==> src/rtl/microbot_pkg.sv <==
// Shared types for the microbot motor path: direction encoding, H-bridge
// leg patterns and the direction sequencer state encoding.
package microbot_pkg;

    // Direction command encoding as issued by the navigation FSM.
    typedef enum logic [1:0] {
        STANDBY = 2'd0,
        FORWARD = 2'd1,
        RIGHT   = 2'd2,
        LEFT    = 2'd3
    } dir_t;

    // Sequencer states.
    typedef enum logic [1:0] {
        STBY = 2'd0,
        DEAD = 2'd1,
        HOLD = 2'd2,
        RUN  = 2'd3
    } seq_state_t;

    // Bridge leg patterns, bit order {A_d, A_i, B_d, B_i}.
    localparam logic [3:0] PAT_STANDBY = 4'b0000;
    localparam logic [3:0] PAT_FORWARD = 4'b1010;
    localparam logic [3:0] PAT_RIGHT   = 4'b1001;
    localparam logic [3:0] PAT_LEFT    = 4'b0110;

    // Leg pattern for a direction.
    function automatic logic [3:0] dir_pattern(input dir_t d);
        logic [3:0] p;
        case (d)
            FORWARD: p = PAT_FORWARD;
            RIGHT:   p = PAT_RIGHT;
            LEFT:    p = PAT_LEFT;
            default: p = PAT_STANDBY;
        endcase
        return p;
    endfunction

endpackage

==> src/rtl/motor_pwm_gen.sv <==
// Free-running PWM counter and gate for bridge speed control.
// Ports:
//   clk, rst_n - clock, asynchronous active-low reset
//   duty       - duty cycle; 0 = never on, all-ones = always on
//   gate       - combinational enable for the active bridge legs
module motor_pwm_gen #(
    parameter int unsigned PWM_BITS = 8
) (
    input  logic                clk,
    input  logic                rst_n,
    input  logic [PWM_BITS-1:0] duty,
    output logic                gate
);

    logic [PWM_BITS-1:0] pc;

    // Counter wraps naturally at 2^PWM_BITS-1.
    always_ff @(posedge clk or negedge rst_n) begin
        if (!rst_n) begin
            pc <= '0;
        end else begin
            pc <= pc + PWM_BITS'(1);
        end
    end

    // All-ones duty forces the gate on so full speed has no off slot.
    assign gate = (pc < duty) | (&duty);

endmodule

==> src/rtl/motor_dir_sequencer.sv <==
// Direction sequencer between the navigation FSM and the H-bridge pins.
// Accepts direction commands on a valid/ready handshake, inserts an all-off
// dead time between different running directions, holds each new direction
// for a minimum time and PWM-gates the active legs.
// Optional watchdog: define WATCHDOG_EN to fall back to standby when no
// command arrives for WDT_CYCLES cycles while driving.
// Ports:
//   clk, rst_n - clock, asynchronous active-low reset
//   cmd_valid  - command valid
//   cmd        - direction (0=STANDBY, 1=FORWARD, 2=RIGHT, 3=LEFT)
//   cmd_ready  - command accepted when cmd_valid && cmd_ready
//   duty       - PWM duty, sampled every cycle
//   motors     - registered legs {A_d, A_i, B_d, B_i}
//   dir_out    - direction currently applied
//   busy       - high during dead time or minimum hold
//   wdt_trip   - watchdog fired, sticky until the next accepted command
module motor_dir_sequencer
    import microbot_pkg::*;
#(
    parameter int unsigned DEAD_CYCLES = 4,
    parameter int unsigned MIN_HOLD    = 8,
    parameter int unsigned PWM_BITS    = 8,
    parameter int unsigned WDT_CYCLES  = 1000
) (
    input  logic                clk,
    input  logic                rst_n,
    input  logic                cmd_valid,
    input  logic [1:0]          cmd,
    output logic                cmd_ready,
    input  logic [PWM_BITS-1:0] duty,
    output logic [3:0]          motors,
    output logic [1:0]          dir_out,
    output logic                busy,
    output logic                wdt_trip
);

    localparam int unsigned CNT_MAX = (DEAD_CYCLES > MIN_HOLD) ? DEAD_CYCLES : MIN_HOLD;
    localparam int unsigned CNT_W   = (CNT_MAX > 1) ? $clog2(CNT_MAX) : 1;
    localparam logic [CNT_W-1:0] DEAD_LOAD = CNT_W'(DEAD_CYCLES - 1);
    localparam logic [CNT_W-1:0] HOLD_LOAD = CNT_W'(MIN_HOLD - 1);

    seq_state_t       state, state_n;
    dir_t             dir_q, dir_n, pend_q, pend_n;
    dir_t             cmd_dir;
    logic [CNT_W-1:0] cnt, cnt_n;
    logic [3:0]       motors_n;
    logic             ready_n, busy_n;
    logic             accept;
    logic             gate;
    logic             wdt_fire;

    assign cmd_dir = dir_t'(cmd);
    assign accept  = cmd_valid & cmd_ready;
    assign dir_out = dir_q;

    motor_pwm_gen #(.PWM_BITS(PWM_BITS)) u_pwm (
        .clk   (clk),
        .rst_n (rst_n),
        .duty  (duty),
        .gate  (gate)
    );

`ifdef WATCHDOG_EN
    localparam int unsigned WDT_W = (WDT_CYCLES > 1) ? $clog2(WDT_CYCLES) : 1;
    localparam logic [WDT_W-1:0] WDT_LAST = WDT_W'(WDT_CYCLES - 1);

    logic [WDT_W-1:0] wdt_cnt, wdt_cnt_n;
    logic             trip_q, trip_n;

    assign wdt_fire = (state == RUN) && (wdt_cnt == WDT_LAST);
    assign wdt_trip = trip_q;

    // Watchdog: any accepted command is a kick; only counts while driving.
    always_comb begin
        wdt_cnt_n = wdt_cnt;
        trip_n    = trip_q;
        if (accept) begin
            wdt_cnt_n = '0;
            trip_n    = 1'b0;
        end else if (state == HOLD || state == RUN) begin
            if (wdt_fire) begin
                wdt_cnt_n = '0;
                trip_n    = 1'b1;
            end else if (wdt_cnt != WDT_LAST) begin
                wdt_cnt_n = wdt_cnt + WDT_W'(1);
            end
        end else begin
            wdt_cnt_n = '0;
        end
    end

    always_ff @(posedge clk or negedge rst_n) begin
        if (!rst_n) begin
            wdt_cnt <= '0;
            trip_q  <= 1'b0;
        end else begin
            wdt_cnt <= wdt_cnt_n;
            trip_q  <= trip_n;
        end
    end
`else
    assign wdt_fire = 1'b0;
    // WDT_CYCLES only shapes the watchdog; referenced here so every build
    // shares one parameter list.
    assign wdt_trip = 1'b0 & (WDT_CYCLES != 0);
`endif

    // Next state, counters and registered-output values.
    always_comb begin
        state_n = state;
        dir_n   = dir_q;
        pend_n  = pend_q;
        cnt_n   = cnt;
        case (state)
            STBY: begin
                // Bridge is already off, so no dead time is needed here.
                if (accept && cmd_dir != STANDBY) begin
                    state_n = HOLD;
                    dir_n   = cmd_dir;
                    cnt_n   = HOLD_LOAD;
                end
            end
            DEAD: begin
                if (cnt == '0) begin
                    dir_n = pend_q;
                    if (pend_q == STANDBY) begin
                        state_n = STBY;
                    end else begin
                        state_n = HOLD;
                        cnt_n   = HOLD_LOAD;
                    end
                end else begin
                    cnt_n = cnt - CNT_W'(1);
                end
            end
            HOLD: begin
                if (cnt == '0) begin
                    state_n = RUN;
                end else begin
                    cnt_n = cnt - CNT_W'(1);
                end
            end
            RUN: begin
                if (accept) begin
                    if (cmd_dir != dir_q) begin
                        state_n = DEAD;
                        pend_n  = cmd_dir;
                        cnt_n   = DEAD_LOAD;
                    end
                end else if (wdt_fire) begin
                    state_n = DEAD;
                    pend_n  = STANDBY;
                    cnt_n   = DEAD_LOAD;
                end
            end
            default: begin
                state_n = STBY;
            end
        endcase

        // Legs follow the applied state one cycle later, so a change-over
        // always passes through at least one all-off cycle.
        motors_n = '0;
        if (state == HOLD || state == RUN) begin
            motors_n = dir_pattern(dir_q) & {4{gate}};
        end
        ready_n = (state_n == STBY) || (state_n == RUN);
        busy_n  = (state_n == DEAD) || (state_n == HOLD);
    end

    // State and output registers.
    always_ff @(posedge clk or negedge rst_n) begin
        if (!rst_n) begin
            state     <= STBY;
            dir_q     <= STANDBY;
            pend_q    <= STANDBY;
            cnt       <= '0;
            motors    <= '0;
            cmd_ready <= 1'b1;
            busy      <= 1'b0;
        end else begin
            state     <= state_n;
            dir_q     <= dir_n;
            pend_q    <= pend_n;
            cnt       <= cnt_n;
            motors    <= motors_n;
            cmd_ready <= ready_n;
            busy      <= busy_n;
        end
    end

endmodule

==> config.mk <==
export PLATFORM = ihp-sg13g2
export DESIGN_NAME = motor_dir_sequencer
export DESIGN_NICKNAME = d
export VERILOG_FILES = /design/src/rtl/microbot_pkg.sv /design/src/rtl/motor_pwm_gen.sv /design/src/rtl/motor_dir_sequencer.sv
export SDC_FILE = /design/constraint.sdc
export NUM_CORES = 1
export LEC_CHECK = 0
export ABC_CLOCK_PERIOD_IN_PS = 1300
export BUFFER_PORTS_ARGS = -buffer_cell sg13g2_buf_2
export CAP_MARGIN = 20
export CORE_ASPECT_RATIO = 1.1
export CORE_MARGIN = 20
export CORE_UTILIZATION = 35
export CTS_BUF_LIST = sg13g2_buf_4
export CTS_CLUSTER_SIZE = 5
export DETAILED_ROUTE_END_ITERATION = 10
export GPL_TIMING_DRIVEN = 0
export SYNTH_ARGS = -nofsm -noshare
export SYNTH_HDL_FRONTEND = slang
export SYNTH_HIERARCHICAL = 1
export SYNTH_SLANG_ARGS = --single-unit
==> constraint.sdc <==
create_clock -name clk -period 1.3 [get_ports clk]
set_input_delay 0.195 -clock clk [delete_from_list [all_inputs] [get_ports clk]]
set_output_delay 0.195 -clock clk [all_outputs]
set_load 0.02 [all_outputs]
==> results of run 1 <==
critical path, cell delays in order (launching register included):
cell,delay [ns]
dfrbpq_1,0.23
nor2b_1,0.15
a21oi_1,0.07
o21ai_1,0.11
a221oi_1,0.09
or4_1,0.26
and3_1,0.11
and2_1,0.07
synthesized netlist by cell type (all sizes together):
| library cell | instances |
|---|---|
| o21ai | 9 |
| tielo | 1 |
| or3 | 1 |
| nor4 | 1 |
| nand2b | 7 |
| and2 | 4 |
| nand2 | 10 |
| nand3 | 4 |
| nor3 | 7 |
| inv | 11 |
| and3 | 2 |
| dfrbpq | 23 |
| a21o | 1 |
| buf | 4 |
| a21oi | 7 |
| xnor2 | 7 |
| mux2 | 6 |
| nand3b | 2 |
| or2 | 3 |
| a22oi | 1 |
| or4 | 2 |
| nor2b | 5 |
| a221oi | 4 |
| nand4 | 1 |
| nor2 | 13 |
| xor2 | 3 |
cell type report:
cell class / count / share of cell area
Buffer: 4 / 0.0187
Clock buffer: 5 / 0.0278
Clock inverter: 1 / 0.00208
Inverter: 11 / 0.0229
Multi-Input combinational cell: 100 / 0.412
Sequential cell: 23 / 0.431
Tie cell: 1 / 0.00278
Timing Repair Buffer: 25 / 0.0833
worst max-delay path by stage:
stage | startpoint | end | cells past startpoint
2_1_floorplan | u_pwm/pc[3] | motors[2] | 7
3_3_place_gp | duty[3] | motors[2] | 8
3_5_place_dp | duty[3] | motors[2] | 8
4_1_cts | u_pwm/pc[3] | motors[2] | 7
5_1_grt | u_pwm/pc[5] | motors[2] | 7
6_report | u_pwm/pc[5] | motors[2] | 7
report_power, final:
| group | internal [mW] | switching, mW |
|---|---|---|
| sequential | 1.26 | 0.113 |
| clock | 0.144 | 0.155 |
| combinational | 0.362 | 0.387 |
| total | 1.76 | 0.655 |
registers in the layout, indices dropped and copies added (netlist names):
signal,flops
pend_q,2
state,2
motors,4
cnt,3
dir_out,2
u_pwm/pc,8
busy,1
cmd_ready,1
logic make-up after synthesis:
family,count (synthesis),share of synthesized area
compound gates,22,0.102
xor+xnor,10,0.0626
buf+inv,15,0.0469
flops,23,0.486
mux,6,0.0469
other cells,1,0.00313
simple gates,62,0.252
per-layer routing:
| layer | part of all wire | vias to the layer above | track usage |
|---|---|---|---|
| Metal1 | - | 548 | - |
| Metal2 | 0.54 | 432 | 0.0933 |
| Metal3 | 0.44 | 12 | 0.0593 |
| Metal4 | 0.018 | 0 | 0 |
| Metal5 | 0 | - | 0 |
==> run summary, run 1 <==
status: complete, no violations
placed cells: 164
R2R Path End: motors[2]
slew of the pin with the lowest slew margin: 0.236 ns
commonest non-fill, non-tap cell in the layout: dfrbpq_1
DRT antenna net count: 0
minimum clock period: 1.19 ns
CTS tree: done
total gr overflow: 0
CTS max path bufs: 2
FF/Latch Area: 1130 um^2
Core Region: 6130 um^2
Mapped Cells: 139
R2R Path Start: u_pwm/pc[5]
global placer's final weighted congestion: 0.515
total power: 2.42 mW
critical path type: flip-flop to flip-flop
Initial Utilization: 0.378
Slew Limit Fails: 0
Post-Route Setup TNS: 0 ns
Final WS setup: 0.105 ns
initial antenna violation count: 0
WL per Instance: 23.0 um
Final Hold Viols: 0
post-synth top area cell: dfrbpq_1
HP Start: cmd[1]
CP max FO: 5
top-area cell type share of the netlist area: 0.486
Setup crit end kind: flip-flop
Well Taps: 0
num rows: 21
synthesis-stage register bit count: 23
Max VDD drop: 6.38 mV
Mapped Nets: 152
worst r2r path cells: 7
fin area: 2610 um^2
first-pass GRT wire length: 6.08 mm
critical path data arrival time: 1.28 ns
WL Metal2: 2.12 mm
Startpoint Class: flip-flop
CTS root buf: buf_4
WL Metal4: 72 um
DR vias: 992
synthesized area: 2320 um^2
synthesized area per cell: 16.7 um^2
n_diodes: 0
IO buf count: 20
pre-CTS setup slack: 0.111 ns
die area: 14700 um^2
Fin Hold WS: 0.228 ns
Clock H-tree levels: 2
pwr/cell area: 925 nW/um^2
Post-Route WL: 3.91 mm
leakage: 232 nW
Area Overhead vs Synth: 12.8%
# Post-CTS Setup Buffers: 0
commonest non-fill, non-tap cells in the layout: dfrbpq_1, buf_2, inv_1, nor2_1, o21ai_1
Synth area leaders: dfrbpq_1, mux2_1, xnor2_1, nor2_1, o21ai_1
multi-input combinational cell area: 1080 um^2
Ports: 22
die height: 125 um
Max Freq: 837 MHz
max-fanout violation count: 0
WHS Endpoint: pend_q[1]
hold path depth: 2
DR vias/cell: 5.84
yosys warns: 4
chip width: 118 um
Worst Hold Class: input port to flip-flop
share of layout cells above drive strength 1: 0.212
clock skew: 0.00246 ns
post-synthesis sequential area ratio: 0.486
vias in the first global route: 1001
Tcrit/Tclk final: 0.919
Metal3 WL: 1.72 mm
Max-Cap Viols: 0
clock latency at the later pin of the worst-skew pair: 0.19 ns
final setup vio count: 0
cts hold-fix bufs: 0
# fillers: 380
Critical Path RT: 1.38 ns
DP Area: 2540 um^2
reg-to-reg setup timing slack: 0.11 ns
CTS Buf Count: 5
Finished Layout Cells: 170
DRT Pass-1 Iters: 4
Clock transition at path regs: 0.04 ns
clock sink total: 23
GRT Overall Usage: 0.0371
drt initial violations: 43
post-layout util: 0.426
dpl hpwl: 3.15 mm
Net count, final: 184
post_cts resized: 0
RSZ-0062 raised after global routing: false
Slew headroom: 0.906
Distinct cells, synth: 33
DRC errors left: 0
pin count of the biggest net entering global routing: 9
Note: power is estimated with default switching activity, not from simulation.
==> run 2, diff against run 1 <==
Settings changed: SYNTH_HIERARCHICAL 1 to default.
==> run summary, run 2 <==
synthesized area per cell: 16.9 um^2 (+1.6%)
clock sink total: 23 (unchanged)
Slew headroom: 0.884 (-0.0215)
largest registers: u_pwm.pc (8), motors (4), cnt (3)
HP Start: cmd[1]
post_cts resized: 0 (unchanged)
RSZ-0062 raised after global routing: false
Ports: 22 (unchanged)
Mapped Cells: 127 (-8.6%)
synth cell count leaders: dfrbpq_1, inv_1, nand2_1, nand2b_1
Tcrit/Tclk final: 0.866 (-0.0533)
Net count, final: 173 (-6.0%)
initial antenna violation count: 0 (unchanged)
die area: 14000 um^2 (-4.9%)
commonest non-fill, non-tap cells in the layout: dfrbpq_1, buf_2, inv_1
post-synth top area cell: dfrbpq_1
Critical Path RT: 1.35 ns (-0.03 ns)
vias in the first global route: 941 (-6.0%)
Distinct cells, synth: 28 (-15%)
Worst Hold Class: input port to flip-flop
Startpoint Class: flip-flop
IO buf count: 20 (unchanged)
chip width: 115 um (-2.4%)
top_reg_cell synth: dfrbpq_1
yosys warns: 1 (-3)
Largest Register: u_pwm.pc
n_diodes: 0 (unchanged)
final setup vio count: 0 (unchanged)
Post-Route Setup TNS: 0 ns (unchanged)
WL Metal2: 1.93 mm (-8.9%)
Synth area leaders: dfrbpq_1, xnor2_1, inv_1, nand2b_1, o21ai_1
Final Hold Viols: 0 (unchanged)
Max Freq: 888 MHz (+6.2%)
global placer's final weighted congestion: 0.510 (-1.0%)
DR vias/cell: 5.91 (+1.3%)
Fin Hold WS: 0.196 ns (-0.0319 ns)
Metal3 WL: 1.56 mm (-9.4%)
Max VDD drop: 6.91 mV (+8.4%)
top-area cell type share of the netlist area: 0.524 (+0.0377)
dpl hpwl: 2.87 mm (-8.9%)
post-synthesis sequential area ratio: 0.524 (+0.0377)
DR vias: 940 (-5.2%)
DRT Pass-1 Iters: 4 (unchanged)
WL Metal4: 18 um (-75%)
Mapped Nets: 140 (-7.9%)
Clock H-tree levels: 2 (unchanged)
pin count of the biggest net entering global routing: 9 (unchanged)
commonest non-fill, non-tap cell in the layout: dfrbpq_1
status: complete, no violations
slew of the pin with the lowest slew margin: 0.290 ns (+0.0538 ns)
critical path data arrival time: 1.18 ns (-0.10 ns)
WL per Instance: 22.1 um (-4.1%)
R2R Path Start: state[1]
share of layout cells above drive strength 1: 0.189 (-0.0231)
Slew Limit Fails: 0 (unchanged)
GRT Overall Usage: 0.0377 (+0.000592)
first-pass GRT wire length: 5.69 mm (-6.4%)
cts hold-fix bufs: 0 (unchanged)
CTS root buf: buf_4
pwr/cell area: 929 nW/um^2 (+0.38%)
origin of the worst setup path: state[1]
total gr overflow: 0 (unchanged)
Post-Route WL: 3.51 mm (-10%)
minimum clock period: 1.13 ns (-0.0693 ns)
Well Taps: 0 (unchanged)
clock latency at the later pin of the worst-skew pair: 0.19 ns (about the same)
Area Overhead vs Synth: 14.1%
die height: 122 um (-2.5%)
drt initial violations: 53 (+23%)
max-fanout violation count: 0 (unchanged)
Core Region: 5910 um^2 (-3.7%)
max reg flops: 8 (unchanged)
CP max FO: 8 (+3)
CTS Buf Count: 5 (unchanged)
clock skew: 0.00441 ns (+0.00195 ns)
DRT antenna net count: 0 (unchanged)
top-count cell post-synth: dfrbpq_1
synthesis-stage register bit count: 23 (unchanged)
CTS max path bufs: 2 (unchanged)
num rows: 21 (unchanged)
Clock transition at path regs: 0.04 ns (about the same)
CTS tree: done
Setup crit end kind: flip-flop
Initial Utilization: 0.364 (-0.0136)
Max-Cap Viols: 0 (unchanged)
critical path type: flip-flop to flip-flop
synthesized area: 2150 um^2 (-7.2%)
# Post-CTS Setup Buffers: 0 (unchanged)
leakage: 229 nW (-1.6%)
DRC errors left: 0 (unchanged)
total power: 2.28 mW (-5.7%)
[run 2: cell types whose count changed after synthesis, moves of 3 or more]
cell and change:
or2_1 -3, inv_1 +5, nand2b_1 +3, mux2_1 -5
nand3_1 -3, nor2_1 -4, and2_1 -3
[run 2: cells by family (layout without fill, tap and decap cells)]
family / count (synthesis) / in the layout / share of synthesized area
other: 1 / 1 / 0.00337
muxes: 1 / 1 / 0.00843
xor gates and xnor gates: 12 / 12 / 0.0809
buffers and inverters: 20 / 52 / 0.0683
DFF: 23 / 23 / 0.524
AOI/OAI and AO/OA: 20 / 20 / 0.100
and+or+nand+nor: 50 / 50 / 0.215
[run 2: power breakdown]
| part | total [mW] | switching (mW) | internal, mW |
|---|---|---|---|
| logic | 0.650 | 0.342 | 0.308 |
| registers | 1.34 | 0.100 | 1.24 |
| clock network | 0.292 | 0.147 | 0.144 |
| total | 2.28 | 0.590 | 1.69 |
[run 2: area by class of cell]
type | instances | area [um^2]
clock inverter | 1 | 5.44
tie | 1 | 7.26
timing repair buffer | 26 | 225
inverter | 16 | 87.1
sequential | 23 | 1130
clock buffer | 5 | 72.6
buffer | 4 | 59.9
fill | 360 | 3450
multi-input combinational | 83 | 871
[run 2: per-layer routing]
| layer | GRT usage | vias to the layer above | part of all wire |
|---|---|---|---|
| Metal5 | 0 | - | 0 |
| Metal4 | 0 | 0 | 0.0051 |
| Metal3 | 0.0611 | 8 | 0.44 |
| Metal2 | 0.0935 | 425 | 0.55 |
| Metal1 | - | 507 | - |
[run 2: worst paths after layout]
path / end / slack (ns) / depth (start not counted)
worst max-delay path: motors[2] / 0.17 / 6
worst min-delay path: pend_q[1] / 0.20 / 3
worst max register to register: motors[2] / 0.17 / 6
worst min register to register: u_pwm.pc[1] / 0.30 / 1
max in group asynchronous: busy / 0.67 / 3
min in group asynchronous: cnt[2] / 0.34 / 2
[run 2: critical path, cell delays in order (launching register included)]
cell,delay [ns]
dfrbpq_1,0.19
buf_4,0.09
buf_1,0.16
and4_1,0.19
and3_1,0.11
a221oi_1,0.13
nor3_1,0.12
[run 2: through the flow]
step / instances / setup slack, ns / util / cell area, um^2
2_1_floorplan: 127 / 0.327 / - / 2150
3_3_place_gp: 147 / 0.260 / 0.395 / 2330
3_5_place_dp: 153 / 0.184 / 0.402 / 2380
4_1_cts: 159 / 0.165 / 0.416 / 2450
5_1_grt: 159 / 0.0900 / 0.416 / 2450
6_report: 159 / 0.174 / 0.416 / 2450
==> run 3, diff against run 2 <==
Settings changed: ABC_CLOCK_PERIOD_IN_PS 1300 to 930, BUFFER_PORTS_ARGS -buffer_cell sg13g2_buf_2 to -buffer_cell sg13g2_buf_4.
Clock period 1.3 ns to 0.93 ns, I/O delays scaled along.
==> run summary, run 3 (synthesis results as in run 2) <==
status: complete, but fails checks
failing checks: setup timing
HP Start: cmd[1]
IO buf count: 20 (unchanged)
share of layout cells above drive strength 1: 0.293 (+0.105)
Max-Cap Viols: 0 (unchanged)
pin count of the biggest net entering global routing: 9 (unchanged)
fin area: 2810 um^2 (+14%)
Post-Route Setup TNS: -0.128 ns (-0.128 ns)
Final Hold Viols: 0 (unchanged)
DP Area: 2490 um^2 (+4.7%)
DRT antenna net count: 0 (unchanged)
die area: 14000 um^2 (unchanged)
max reg flops: 8 (unchanged)
CTS root buf: buf_4
die height: 122 um (unchanged)
Tcrit/Tclk final: 1.05 (+0.188)
Area Overhead vs Synth: 30.4%
dpl hpwl: 2.85 mm (-0.87%)
drt initial violations: 65 (+23%)
first-pass GRT wire length: 6.15 mm (+8.1%)
max-fanout violation count: 0 (unchanged)
num rows: 21 (unchanged)
Slowest-stage cell, CP: a221oi_1
R2R Path Start: u_pwm.pc[7]
cells along the critical path: nand2b_1 > and4_1 > and3_1 > a221oi_1 > buf_2 > nor2_2
chip width: 115 um (unchanged)
Net count, final: 196 (+13%)
NetSw: 0.937 mW (+59%)
Setup crit end kind: flip-flop
leakage: 208 nW (-9.2%)
pwr/cell area: 1260 nW/um^2 (+35%)
Initial Utilization: 0.364 (unchanged)
WL per Instance: 22.2 um (+0.64%)
critical path data arrival time: 1.06 ns (-0.12 ns)
GRT Overall Usage: 0.0415 (+0.00380)
Critical Path Max Stage Delay: 0.21 ns (+0.02 ns)
Logic pwr share: 0.342 (+0.057)
RSZ-0062 raised after global routing: true
Slew headroom: 0.907 (+0.0226)
critical path type: flip-flop to flip-flop
WHS Endpoint: pend_q[1]
CTS Buf Count: 5 (unchanged)
Core Region: 5910 um^2 (unchanged)
Largest Register: u_pwm.pc
clock latency at the later pin of the worst-skew pair: 0.19 ns (about the same)
DR vias/cell: 5.83 (-1.4%)
worst r2r path cells: 6 (unchanged)
clock skew: 0.00541 ns (+0.00100 ns)
clock sink total: 23 (unchanged)
Post-Route WL: 4.09 mm (+16%)
Pint: 2.59 mW (+53%)
DR vias: 1073 (+14%)
CP delay by family, top: simple AND/OR/NAND/NOR gates
slew of the pin with the lowest slew margin: 0.233 ns (-0.0568 ns)
Critical Path RT: 1.01 ns (-0.34 ns)
Well Taps: 0 (unchanged)
Slew Limit Fails: 0 (unchanged)
Crit path buffers/inverters: 1 (-1)
largest registers: u_pwm.pc (8), motors (4), cnt (3)
Final WS setup: -0.0500 ns (-0.224 ns)
DRT Pass-1 Iters: 4 (unchanged)
Seq pwr share: 0.535 (-0.052)
vias in the first global route: 1011 (+7.4%)
CTS tree: done
Clock transition at path regs: 0.05 ns (about the same)
total gr overflow: 0 (unchanged)
switching portion of total power: 0.266 (+0.00687)
hold path depth: 3 (unchanged)
R2R Path End: motors[3]
n_diodes: 0 (unchanged)
Ports: 22 (unchanged)
global placer's final weighted congestion: 0.474 (-7.0%)
pre-CTS setup slack: -0.192 ns (-0.377 ns)
commonest non-fill, non-tap cells in the layout: buf_1, buf_4, inv_1
# fillers: 364 (+1.1%)
Startpoint Class: flip-flop
DRC errors left: 0 (unchanged)
reg-to-reg setup timing slack: -0.05 ns (-0.22 ns)
minimum clock period: 0.980 ns (-0.146 ns)
CP max FO: 3 (-5)
Worst Hold Class: input port to flip-flop
initial antenna violation count: 0 (unchanged)
CTS max path bufs: 2 (unchanged)
Max Freq: 1020 MHz (+15%)
cts hold-fix bufs: 0 (unchanged)
Clock H-tree levels: 2 (unchanged)
commonest non-fill, non-tap cell in the layout: buf_1
Max VDD drop: 7.78 mV (+13%)
clock share of power: 0.123 (-0.005)
final setup vio count: 6 (+6)
[run 3: tightest hold or removal path: cells and delay by family]
kind | cells | cell delay [ns]
AOI/OAI and AO/OA | 1 | 0.04
and+or+nand+nor | 1 | 0.04
buffers and inverters | 1 | 0.07
[run 3: final cells by class]
class / count / area, um^2 / area share
Timing Repair Buffer: 51 / 533 / 0.190
Clock buffer: 5 / 72.6 / 0.0259
Multi-Input combinational cell: 83 / 905 / 0.323
Inverter: 16 / 90.7 / 0.0323
Buffer: 2 / 30.8 / 0.0110
Tie cell: 1 / 7.26 / 0.00259
Clock inverter: 3 / 16.3 / 0.00582
Sequential cell: 23 / 1150 / 0.410
[run 3: what timing repair did]
item / 4_1_cts / 5_1_grt
resized for setup: 14 / 17
pin swaps: 13 / 11
setup buffers: 11 / 15
setup endpoints to repair: 16 / 14
[run 3: routing by layer]
layer,GRT usage,wire length [um],part of all wire
Metal2,0.121,2450,0.60
Metal3,0.0539,1500,0.37
Metal4,0,135,0.033
Metal5,0,0,0
[run 3: worst max-delay path by stage]
stage / startpoint / to / slack, ns / depth (start not counted)
5_1_grt: u_pwm.pc[4] / motors[3] / -0.12 / 6
3_3_place_gp: u_pwm.pc[2] / u_pwm.pc[7] / -0.06 / 5
6_report: u_pwm.pc[7] / motors[3] / -0.05 / 6
2_1_floorplan: dir_out[0] / cnt[2] / 0.003 / 5
4_1_cts: state[1] / motors[3] / -0.05 / 7
3_5_place_dp: state[1] / motors[2] / -0.19 / 6
[run 3: power by group through the flow]
stage,registers [mW],clock network [mW],logic [mW]
after global placement,1.89,0,0.933
final,1.89,0.435,1.21
after CTS,1.90,0.452,1.13
after detailed placement,1.90,0,0.973
after global routing,1.90,0.489,1.31
after floorplan,1.94,0,0.565
[run 3: per-stage QoR]
| stage | instances | hold slack [ns] | total power, mW | util |
|---|---|---|---|---|
| global placement | 147 | 0.284 | 2.82 | 0.414 |
| detailed placement | 153 | 0.285 | 2.87 | 0.422 |
| finish | 184 | 0.126 | 3.53 | 0.475 |
| global route | 184 | 0.124 | 3.70 | 0.475 |
| CTS | 170 | 0.120 | 3.48 | 0.458 |
| floorplan | 127 | 0.235 | 2.50 | - |
